--- src/rtl/arf038b128e1r1w0cbbehraa4acw_rcb_pwr_ctl.sv ---
// Regional clock-block power controller.
// It sequences the regional power enable (RPEn) around array activity and waits
// a fixed settle time before ActRdy. An idle-hold window keeps the clock running
// across short gaps in activity. LCP bits are frozen whenever the clock is on.
//
// Ports
//   CkGridX1N  in   grid clock; every state update is on its rising edge
//   Rst        in   synchronous active-high reset
//   ActReq     in   activity request from array control
//   IdleHold   in   idle cycles to keep the clock running after ActReq drops
//   OvrdCfg    in   software power override request
//   LcpCfg     in   LCP configuration {Fd,Rd}
//   RPEn       out  regional power enable (1 = functional)
//   RPOvrd     out  regional power override (OvrdCfg delayed one cycle)
//   Fd, Rd     out  LCP bits, loaded only while idle
//   ActRdy     out  clock running and settled
//   St         out  FSM state for debug (IDLE=00 WAKE=01 ACTIVE=10 HOLD=11)
module arf038b128e1r1w0cbbehraa4acw_rcb_pwr_ctl #(
    parameter int unsigned WAKE_CYC = 2,
    parameter int unsigned HOLD_W   = 4
) (
    input  logic              CkGridX1N,
    input  logic              Rst,
    input  logic              ActReq,
    input  logic [HOLD_W-1:0] IdleHold,
    input  logic              OvrdCfg,
    input  logic [1:0]        LcpCfg,
    output logic              RPEn,
    output logic              RPOvrd,
    output logic              Fd,
    output logic              Rd,
    output logic              ActRdy,
    output logic [1:0]        St
);

    // WAKE_CYC is limited to 1..15, so four bits hold any legal settle count
    localparam int unsigned WAKE_W = 4;

    typedef enum logic [1:0] {
        ST_IDLE   = 2'b00,
        ST_WAKE   = 2'b01,
        ST_ACTIVE = 2'b10,
        ST_HOLD   = 2'b11
    } state_e;

    state_e            st_q, st_d;
    logic [WAKE_W-1:0] wake_cnt_q, wake_cnt_d;
    logic [HOLD_W-1:0] hold_cnt_q, hold_cnt_d;
    logic [1:0]        lcp_q, lcp_d;
    logic              rpen_q, actrdy_q, ovrd_q;

    // Next-state and counter logic
    always_comb begin
        st_d       = st_q;
        wake_cnt_d = wake_cnt_q;
        hold_cnt_d = hold_cnt_q;
        // LCP only tracks the config while idle; the IDLE-cycle load is the last one
        lcp_d      = (st_q == ST_IDLE) ? LcpCfg : lcp_q;

        case (st_q)
            ST_IDLE: begin
                if (ActReq) begin
                    // With override already active the clock is running: skip settle
                    if (ovrd_q) begin
                        st_d = ST_ACTIVE;
                    end else begin
                        st_d       = ST_WAKE;
                        wake_cnt_d = WAKE_W'(WAKE_CYC);
                    end
                end
            end
            ST_WAKE: begin
                // Wake always completes; ActReq is not looked at until ACTIVE
                if (wake_cnt_q <= WAKE_W'(1)) begin
                    st_d = ST_ACTIVE;
                end
                if (wake_cnt_q != '0) begin
                    wake_cnt_d = wake_cnt_q - WAKE_W'(1);
                end
            end
            ST_ACTIVE: begin
                if (!ActReq) begin
                    if (IdleHold == '0) begin
                        st_d = ST_IDLE;
                    end else begin
                        st_d       = ST_HOLD;
                        hold_cnt_d = IdleHold;
                    end
                end
            end
            ST_HOLD: begin
                if (ActReq) begin
                    st_d = ST_ACTIVE;
                end else begin
                    if (hold_cnt_q <= HOLD_W'(1)) begin
                        st_d = ST_IDLE;
                    end
                    if (hold_cnt_q != '0) begin
                        hold_cnt_d = hold_cnt_q - HOLD_W'(1);
                    end
                end
            end
            default: st_d = ST_IDLE;
        endcase
    end

    // State, counters and registered outputs
    always_ff @(posedge CkGridX1N) begin
        if (Rst) begin
            st_q       <= ST_IDLE;
            wake_cnt_q <= '0;
            hold_cnt_q <= '0;
            lcp_q      <= '0;
            rpen_q     <= 1'b0;
            actrdy_q   <= 1'b0;
            ovrd_q     <= 1'b0;
        end else begin
            st_q       <= st_d;
            wake_cnt_q <= wake_cnt_d;
            hold_cnt_q <= hold_cnt_d;
            lcp_q      <= lcp_d;
            rpen_q     <= (st_d != ST_IDLE);
            actrdy_q   <= (st_d == ST_ACTIVE) || (st_d == ST_HOLD);
            ovrd_q     <= OvrdCfg;
        end
    end

    assign St     = st_q;
    assign RPEn   = rpen_q;
    assign ActRdy = actrdy_q;
    assign RPOvrd = ovrd_q;
    assign Fd     = lcp_q[1];
    assign Rd     = lcp_q[0];

endmodule

--- config.mk ---
export PLATFORM = asap7
export DESIGN_NAME = arf038b128e1r1w0cbbehraa4acw_rcb_pwr_ctl
export DESIGN_NICKNAME = d
export VERILOG_FILES = /design/src/rtl/arf038b128e1r1w0cbbehraa4acw_rcb_pwr_ctl.sv
export SDC_FILE = /design/constraint.sdc
export NUM_CORES = 1
export LEC_CHECK = 0
export BUFFER_PORTS_ARGS = -buffer_cell BUFx3_ASAP7_75t_R
export CELL_PAD_IN_SITES_DETAIL_PLACEMENT = 1
export CELL_PAD_IN_SITES_GLOBAL_PLACEMENT = 1
export CORE_MARGIN = 1
export CORE_UTILIZATION = 35
export CORNER = BC
export DETAILED_ROUTE_END_ITERATION = 7
export GPL_TIMING_DRIVEN = 1
export HOLD_SLACK_MARGIN = 6.0
export PLACE_DENSITY = 0.78
export SKIP_LAST_GASP = 1
export SLEW_MARGIN = 20
export SYNTH_ARGS = -nofsm -noshare
export SYNTH_HDL_FRONTEND = slang
export SYNTH_SLANG_ARGS = --single-unit
--- constraint.sdc ---
# times in ps, capacitances in fF
create_clock -name CkGridX1N -period 140 [get_ports CkGridX1N]
set_input_delay 14 -clock CkGridX1N [delete_from_list [all_inputs] [get_ports CkGridX1N]]
set_output_delay 14 -clock CkGridX1N [all_outputs]
set_load 1 [all_outputs]
* After elaboration in Yosys (flattened, before gate mapping)
Cells that the tools add are included.
** Operators by class
- $add $sub $neg :: 2
- Order comparisons :: 2
- Eq/ne operators :: 12
- Muxes and demuxes :: 17
- Reductions and logical operators :: 10
** Operators with widths (number)
- 4-bit two-way mux :: 7
- 4-bit one-hot mux with 2 select lines :: 2
- 2-bit two-way mux :: 7
- 2-bit != test (second input constant) :: 7
- 2-bit equality test (second input constant) :: 4
- 4-bit by 1-bit less-or-equal comparator with 1-bit output (second input constant) :: 2
- 2-bit one-hot mux with 4 select lines :: 1
- 4-bit nonzero test :: 2
- 4-bit by 1-bit subtractor with 4-bit output (second input constant) :: 2
- 2-bit nonzero test :: 3
- 5-bit AND reduction :: 1
- 4-bit zero test :: 1
- 4-bit AND reduction :: 1
- 2-bit by 1-bit equality test with 1-bit output (second input constant) :: 1
- 2-bit zero test :: 1
- 1-bit logical OR :: 1
** Word-level totals
- Bits in registers :: 15
- Input port bits :: 10
- Output and inout port bits :: 7

* Logic depth before layout (Yosys ltp)
Gate-level depths: netlist (run 1).
- Depth after elaboration :: 6
- Depth in mapped cells :: 5
- Mapped depth without buffers :: 4

* Worst setup path before layout (run 1)
OpenSTA, ideal clock, no wires.
- Path kind :: register -> register
- From :: register st_q[0], in the netlist St[0]
- To :: register hold_cnt_q[0]
- Arrival time :: 136.5 ps
- Data required time :: 124.8 ps
- Setup slack :: -11.6 ps
- Cell stages (with the launch flop) :: 6
- Period minus slack after synthesis :: 151.6 ps
- Path through :: DFFHQNx1 > BUFx6f > OR2x6 > OR3x2 > AND5x1 > OA31x2
** Between the ends
- Longest elaborated chain between the ends :: 3
- Elaborated cells between the ends (all ways) :: 9
** Ends and longest elaborated chain
- from (decl) :: line 46 : state_e st_q, st_d;
- from (signal assigned) :: line 118 : st_q <= st_d;
- 2-bit equality test :: line 60 : case (st_q)
- 2-bit != test (no line) / 2-bit nonzero test (equally long branches)
- 5-bit AND reduction (no line)
- to (signal assigned) :: line 120 : hold_cnt_q <= hold_cnt_d;
- to (decl) :: line 48 : logic [HOLD_W-1:0] hold_cnt_q, hold_cnt_d;
Several ways; a longest one is shown, not always the timed one.
A chain may end at the register's enable or synchronous reset.

* Final worst setup path (run 1)
- From :: register st_q[1], in the netlist St[1]
- To :: register hold_cnt_q[0]
Same word-level chain as after synthesis.

==> results by group, run 1 <==
Pwr
  • Pwr Total: 0.6822 mW
  • Leakage: 12.08 nW
  • Cell Pwr Density: 36900 nW/um^2
  • Peak supply drop: 0.008383 V

STA
  • Setup WS post-layout: -4.938 ps
  • Slew @ Worst Pin: 57.16 ps
  • Slew Limit Fails: 0
  • F_max: 6900 MHz
  • Final count of negative-setup-slack endpoints: 10
  • Max_slew headroom: 0.8214
  • Skew final: 1.857 ps
  • Tmin final: 144.9 ps
  • Tcrit/Tclk final: 1.035
  • Fin Setup TNS: -22.93 ps
  • Final Hold Violating Endpoints: 0
  • RSZ-0062 raised after global routing: yes

Route
  • M3 wire len: 157 microns
  • M4 wire length: 15 microns
  • Detail-routed net length per standard cell: 1.710 microns
  • ANT nets after route: 0
  • DRT Wirelength: 313 microns
  • Routed length on M2: 132 microns
  • Average vias per placed instance: 5.738
  • Vias: 1050
  • First DRT Iteration DRCs: 11
  • DRC: 0
  • DR pass1 iterations: 2

Clock tree
  • Skew-Pair Late Insertion Delay: 32 ps
  • Clock transition at path regs: 20 ps
  • Clock tree root driver cell: BUFx2
  • TritonCTS Buffers: 3
  • Clock buffer depth: 2
  • CTS sink count: 14
  • CTS tree: done
  • H-tree depth: 1

Floorplan
  • Placeable Area: 33.68 sq um
  • IO Count: 17
  • Die area: 63.92 sq um
  • Site row count: 21
  • Die width: 7.995 microns
  • Die extent in y: 7.995 microns
  • Initial core utilization: 0.3736

Synthesis
  • Synth top cells by count: DFFHQNx1, INVx1, NOR2x1
  • Yosys cell types: 30
  • Synthesis Warnings: 1
  • Synth Net Count: 105
  • Synth async-reset ratio: 0
  • Ys flop type: DFFHQNx1
  • Largest area contributor in the netlist: DFFHQNx1
  • Synth Register Bits: 14
  • Synth Area per Inst: 0.1325 sq um
  • Synthesized cell area: 12.58 sq um
  • Mapped Cells: 95
  • Sequential fraction of the synthesis area: 0.3244
  • Synth top area cells: DFFHQNx1, OA31x2, NOR2x1
  • Share of Yosys cell area claimed by the top area cell type: 0.3244
  • Most frequent cell after synthesis: DFFHQNx1

Setup path
  • Crit path kind: flop to flop
  • Crit Path Max Fanout: 7
  • Element type at the critical path end: flop
  • WP data arrival: 170 ps
  • Critical Path Start Type: flop
  • Critical Path RT: 165 ps

Placed design
  • RD Place Congestion: 0.4573
  • DP Wirelength: 224.4 microns
  • Placed cells: 167
  • Placed Area: 16.55 sq um
  • I/O Buffers: 16

Worst hold path
  • Worst hold path type: input port to flop

Outcome
  • Failing checks: negative setup slack
  • Outcome: finished with violations

GRT
  • GRT overflow: 0
  • Vias in the first global route: 1053
  • Largest net degree at the start of global routing: 12
  • GR Util All Layers: 0.05802
  • First-pass GRT wire length: 489 microns

Final layout
  • Share of cells above drive strength 1: 0.5816
  • Ant. Diodes: 0
  • Layout Cells excl Fill: 183
  • Nets: 152
  • Synthesis-to-layout area growth: 46.92%
  • Final core utilization: 0.5489
  • Fin area: 18.49 sq um

Job
  • Max_cap viols: 0
## registers in the layout, indices dropped and copies added (netlist names)
| signal | count |
|---|---|
| RPEn | 1 |
| RPOvrd | 1 |
| St | 2 |
| hold_cnt_q | 4 |
| lcp_q | 2 |
| wake_cnt_q | 4 |
## final timing paths
check / cells after the start / end / slack [ps] / start
max: 5 / hold_cnt_q[0] / -5 / St[1]
max reg2reg: 5 / hold_cnt_q[0] / -5 / St[1]
min: 3 / St[1] / 11 / ActReq
min reg2reg: 1 / wake_cnt_q[3] / 40 / wake_cnt_q[3]
## kinds of logic (layout without fill, tap and decap cells)
| kind of cell | after synthesis | after routing | share of synthesized area |
|---|---|---|---|
| AO/OA/AOI/OAI | 25 | 25 | 0.2804 |
| buffers and inverters | 17 | 63 | 0.08691 |
| flip-flops | 14 | 14 | 0.3244 |
| AND/OR/NAND/NOR | 39 | 39 | 0.3082 |
## cell type report
cell class | count | area (sq um)
Multi-Input combinational cell | 64 | 7.990
Tap cell | 42 | 1.225
Fill cell | 238 | 15.19
Inverter | 13 | 0.6561
Timing Repair Buffer | 46 | 4.155
Clock buffer | 4 | 0.3353
Sequential cell | 14 | 4.126
## cells in the final DEF (no fill, tap or decap)
cell type,synthesis,final
AO31x2,2,2
NAND2x1,5,5
OR2x2,2,2
AND4x1,3,3
INVx5,1,1
OR2x6,1,1
INVx3,1,1
AOI221x1,1,1
AO21x1,3,3
OR3x1,4,4
BUFx6f,2,4
AND3x1,5,5
NAND3x1,2,2
OA211x2,3,3
OA31x2,3,3
AND5x2,0,3
BUFx2,2,10
AOI21x1,1,1
AO32x1,3,3
NOR3x1,1,1
NOR2x2,0,1
DFFHQNx1,14,11
BUFx4f,0,1
OAI21x1,1,1
OR3x2,1,1
AO22x1,2,2
INVx1,11,11
OA21x2,5,5
OA221x2,1,1
BUFx3,0,35
NOR2x1,6,5
AND2x2,5,5
DFFHQNx2,0,3
OR4x1,1,1
## power by group
part	leakage, nW	switching (mW)	total [mW]	internal, mW
Combinational	9.46	0.160	0.365	0.205
Sequential	2.40	0.0214	0.218	0.196
Clock	0.217	0.0533	0.0995	0.0461
## critical path, cell delays in order, from the launching register on
cell,delay (ps)
DFFHQNx1,41
BUFx6f,17
OR2x2,16
AO31x2,23
OA21x2,18
OA31x2,21
## timing repair
action	CTS	global route
hold endpoints to repair	8	0
hold buffers	7	0
setup buffers	1	4
endpoints found under the setup margin	7	10
gates cloned	0	0
pin swaps	2	6
gates resized for setup	0	5
## through the flow
step	hold slack (ps)	setup WS (ps)
after floorplan	8.734	-5.692
after global placement	24.44	-6.324
after detailed placement	24.46	-7.252
after CTS	9.285	-5.219
after global routing	9.613	-8.150
final	10.88	-4.938
## per-layer routing
layer  vias to the layer above  track usage  share of wire
M5                           0      0.01909          0.026
M1                         434            -              -
M3                          34       0.1121           0.50
M2                         572       0.1333           0.42
M7                           -            0              0
M4                          10      0.01948          0.048
M6                           0            0              0
(Power assumes the default switching activity.)
==> run 2: changes to the inputs <==
Settings changed: CTS_BUF_LIST set to BUFx16f_ASAP7_75t_R, CTS_CLUSTER_DIAMETER set to 40.
==> results by group, run 2 (synthesis gave the netlist of run 1 again) <==
Outcome
  • Outcome: finished with violations
  • Failing checks: negative setup slack

Setup path
  • Crit path kind: flop to flop
  • Cells along the critical path: BUFx6f > OR2x6 > OR3x2 > AND5x1 > OA31x2
  • Element type at the critical path end: flop
  • Peak per-stage delay on the critical path: 38 ps
  • Critical Path RT: 158 ps
  • WP data arrival: 164 ps
  • Critical Path Start Type: flop
  • Worst-path cell with the longest stage delay: DFFHQNx1
  • Crit Path Max Fanout: 5
  • Reg2Reg Depth: 5

GRT
  • GR Util All Layers: 0.06130
  • Vias in the first global route: 1052
  • First-pass GRT wire length: 507 microns
  • GRT overflow: 0
  • Largest net degree at the start of global routing: 12

STA
  • Setup WS post-layout: -6.651 ps
  • Slew @ Worst Pin: 56.07 ps
  • Tmin final: 146.7 ps
  • Skew final: 1.081 ps
  • Max_slew headroom: 0.8248
  • Tcrit/Tclk final: 1.048
  • RSZ-0062 raised after global routing: yes
  • Slew Limit Fails: 0
  • Worst hold slack: 6.850 ps
  • Final count of negative-setup-slack endpoints: 6
  • Fin Setup TNS: -18.17 ps
  • F_max: 6819 MHz
  • Final Hold Violating Endpoints: 0

Final layout
  • Ant. Diodes: 0
  • Commonest non-fill, non-tap cell in the layout: BUFx3
  • Layout Cells excl Fill: 178
  • Fin area: 18.44 sq um
  • Synthesis-to-layout area growth: 46.58%
  • Nets: 147
  • Share of cells above drive strength 1: 0.5588
  • Top flop regs: hold_cnt_q x4, wake_cnt_q x4
  • Most frequent cells in the layout: BUFx3, DFFHQNx1, INVx1

Pwr
  • NetSw: 0.2502 mW
  • Cell-internal power: 0.5926 mW
  • Leakage: 12.36 nW
  • Combinational group share of total power: 0.418
  • Cell Pwr Density: 45700 nW/um^2
  • Clk pwr share: 0.319
  • Peak supply drop: 0.01218 V
  • Fraction of power consumed by sequential logic: 0.263
  • Sw frac: 0.2969

Route
  • First DRT Iteration DRCs: 4
  • Detail-routed net length per standard cell: 1.736 microns
  • Average vias per placed instance: 5.629
  • DR pass1 iterations: 2
  • DRT Wirelength: 309 microns
  • ANT nets after route: 0
  • DRC: 0
  • Vias: 1002

Job
  • Max_cap viols: 0

Placed design
  • Placed cells: 167
  • RD Place Congestion: 0.4573
  • Pre-CTS WS: -7.252 ps
  • I/O Buffers: 16
  • DP Wirelength: 224.4 microns
  • Placed Area: 16.55 sq um

Clock tree
  • CTS sink count: 14
  • Clock tree root driver cell: BUFx16f
  • Clock transition at path regs: 7 ps
  • CTS tree: done
  • Clock buffer depth: 2
  • Skew-Pair Late Insertion Delay: 28 ps
  • H-tree depth: 1
  • TritonCTS Buffers: 3

Worst hold path
  • Worst hold path type: input port to flop
  • Worst Hold Depth: 2

Floorplan
  • Die extent in y: 7.995 microns
  • Placeable Area: 33.68 sq um
  • IO Count: 17
  • Die width: 7.995 microns
  • Site row count: 21
  • Initial core utilization: 0.3736
  • Die area: 63.92 sq um
## run 2: cell types whose count changed in the layout (fill, tap and decap cells not counted), moves of 2 or more
cell / change
AND5x2: -2
BUFx16f: +3
BUFx2: -7
AND5x1: +2
## run 2: power groups by stage
stage               registers [mW]  clock network, mW  logic, mW
CTS                          0.221              0.269      0.337
global route                 0.223              0.274      0.367
detailed placement           0.223                  0      0.325
finish                       0.222              0.268      0.352
global placement             0.222                  0      0.322
floorplan                    0.225                  0      0.209
## run 2: what timing repair did
item,4_1_cts,5_1_grt
hold endpoints to repair,3,1
setup buffers,2,2
gates resized for setup,0,4
hold buffers,2,1
pin swaps,3,9
endpoints found under the setup margin,5,10
## run 2: metal layers
metal,GRT usage,wire length (microns)
M2,0.1335,123
M3,0.1262,161
M4,0.01760,14
M5,0.02107,10
M6,0,0
M7,0,0
## run 2: through the flow
| stage | util | power [mW] |
|---|---|---|
| 5_1_grt | 0.5476 | 0.8638 |
| 2_1_floorplan | - | 0.4343 |
| 3_3_place_gp | 0.4913 | 0.5440 |
| 6_report | 0.5476 | 0.8428 |
| 4_1_cts | 0.5312 | 0.8261 |
| 3_5_place_dp | 0.4913 | 0.5482 |
## run 2: final cells by class
class / instances / area [sq um]
inverters: 13 / 0.6561
clock inverters: 1 / 0.05832
repair buffers: 41 / 3.718
clock buffers: 3 / 0.9623
well taps: 42 / 1.225
flip-flops and latches: 14 / 4.126
fillers: 244 / 15.24
multi-input cells: 64 / 7.698
## run 2: path summary, 6_finish.rpt
path / endpoint / from / slack, ps
min: lcp_q[1] / LcpCfg[1] / 7
max reg2reg: hold_cnt_q[0] / St[0] / -7
min reg2reg: wake_cnt_q[3] / wake_cnt_q[3] / 40
max: hold_cnt_q[0] / St[0] / -7
## run 2: worst max-delay path: cells and delay by family (launching register included)
family | cells | cell delay, ps
compound gates | 1 | 21
flops | 1 | 38
buf+inv | 1 | 18
simple gates | 3 | 60
==> run 3: changes to the inputs <==
Settings changed: CORE_ASPECT_RATIO set to 0.75.
==> results by group, run 3 (synthesis gave the netlist of run 1 again) <==
Setup path
  • Peak per-stage delay on the critical path: 37 ps
  • WP data arrival: 162 ps
  • Worst-path cell with the longest stage delay: DFFHQNx1
  • Element type at the critical path end: flop
  • Critical Path Start Type: flop
  • Crit Path Max Fanout: 7
  • Cells along the critical path: BUFx6f > OR2x6 > OR3x2 > AND5x1 > OA31x2
  • Crit path kind: flop to flop
  • Critical Path RT: 159 ps

STA
  • F_max: 7000 MHz
  • Worst hold slack: 6.850 ps
  • Skew final: 1.169 ps
  • Slew Limit Fails: 0
  • Tcrit/Tclk final: 1.020
  • Final count of negative-setup-slack endpoints: 6
  • Final Hold Violating Endpoints: 0
  • Max_slew headroom: 0.8230
  • Tmin final: 142.9 ps
  • RSZ-0062 raised after global routing: yes
  • Slew @ Worst Pin: 56.63 ps
  • Fin Setup TNS: -11.02 ps
  • Setup WS post-layout: -2.867 ps

Clock tree
  • TritonCTS Buffers: 3
  • CTS tree: done
  • Clock buffer depth: 2
  • Skew-Pair Late Insertion Delay: 28 ps
  • Clock tree root driver cell: BUFx16f
  • H-tree depth: 1
  • Clock transition at path regs: 7 ps
  • CTS sink count: 14

Route
  • M4 wire length: 29 microns
  • ANT nets after route: 0
  • Routed length on M2: 123 microns
  • DRC: 0
  • Detail-routed net length per standard cell: 1.778 microns
  • DRT Wirelength: 304 microns
  • DR pass1 iterations: 2
  • Average vias per placed instance: 6.246
  • M3 wire len: 140 microns
  • Top sig layer: M5
  • Vias: 1068
  • First DRT Iteration DRCs: 9

Floorplan
  • IO Count: 17
  • Initial core utilization: 0.3775
  • Placeable Area: 33.33 sq um
  • Die extent in y: 7.192 microns
  • Die area: 64.17 sq um
  • Site row count: 18
  • Die width: 8.923 microns

Final layout
  • Ant. Diodes: 0
  • Final core utilization: 0.5402
  • Share of cells above drive strength 1: 0.5407
  • Top flop regs: hold_cnt_q x4, wake_cnt_q x4
  • Fin area: 18.01 sq um
  • Most frequent cells in the layout: BUFx3, DFFHQNx1, INVx1
  • Commonest non-fill, non-tap cell in the layout: BUFx3
  • Synthesis-to-layout area growth: 43.10%
  • Nets: 146

Job
  • Max_cap viols: 0

GRT
  • GR Util All Layers: 0.06361
  • Largest net degree at the start of global routing: 12
  • Vias in the first global route: 1024
  • First-pass GRT wire length: 502 microns
  • GRT overflow: 0

Placed design
  • Placed Area: 16.34 sq um
  • DP Wirelength: 224.9 microns
  • Pre-CTS WS: -8.677 ps
  • I/O Buffers: 16
  • RD Place Congestion: 0.4738

Pwr
  • Leakage: 12.39 nW
  • Peak supply drop: 0.009029 V
  • Cell Pwr Density: 46260 nW/um^2

Worst hold path
  • Worst hold path type: input port to flop

Outcome
  • Outcome: finished with violations
  • Failing checks: negative setup slack
run 3: cell count changes in the layout (fill, tap and decap cells not counted), sizes merged:
| cell | change |
|---|---|
| BUF | -1 |
run 3: report_power, final:
| group | leakage, nW | switching, mW | internal (mW) |
|---|---|---|---|
| Sequential | 2.40 | 0.0204 | 0.199 |
| Combinational | 8.98 | 0.155 | 0.191 |
| Clock | 1.01 | 0.0709 | 0.197 |
| Total | 12.4 | 0.246 | 0.587 |
run 3: path summary, 6_finish.rpt:
path | start | to | slack [ps] | cells past startpoint
setup / recovery | St[1] | hold_cnt_q[0] | -3 | 5
hold reg to reg | wake_cnt_q[3] | wake_cnt_q[3] | 51 | 2
hold / removal | LcpCfg[1] | lcp_q[1] | 7 | 2
setup reg to reg | St[1] | hold_cnt_q[0] | -3 | 5
run 3: metal layers:
metal / global-route usage / vias to the layer above
M7: 0 / -
M6: 0 / 0
M5: 0.02157 / 0
M4: 0.02081 / 12
M3: 0.1240 / 56
M2: 0.1430 / 578
M1: - / 422
run 3: layout make-up:
type | count | area, sq um
Clock buffer | 3 | 0.9623
Timing Repair Buffer | 40 | 3.689
Sequential cell | 14 | 4.126
Clock inverter | 1 | 0.05832
Fill cell | 224 | 15.32
Tap cell | 36 | 1.050
Inverter | 13 | 0.6561
Multi-Input combinational cell | 64 | 7.465
run 3: worst max-delay path: cells and delay by family, from the launching register on:
| family | cells | cell delay [ps] |
|---|---|---|
| AND/OR/NAND/NOR | 3 | 58 |
| buffers and inverters | 1 | 17 |
| AO/OA/AOI/OAI | 1 | 21 |
| flip-flops | 1 | 37 |
run 3: through the flow:
stage               power (mW)  cells
floorplan               0.4343     95
global placement        0.5431    160
detailed placement      0.5469    160
CTS                     0.8320    170
global route            0.8540    171
finish                  0.8330    171
run 3: repair_timing:
item / 4_1_cts / 5_1_grt
hold endpoints to repair: 3 / 1
setup buffers: 4 / 0
resized for setup: 2 / 0
pin swaps: 1 / 5
endpoints found under the setup margin: 5 / 9
hold buffers: 2 / 1
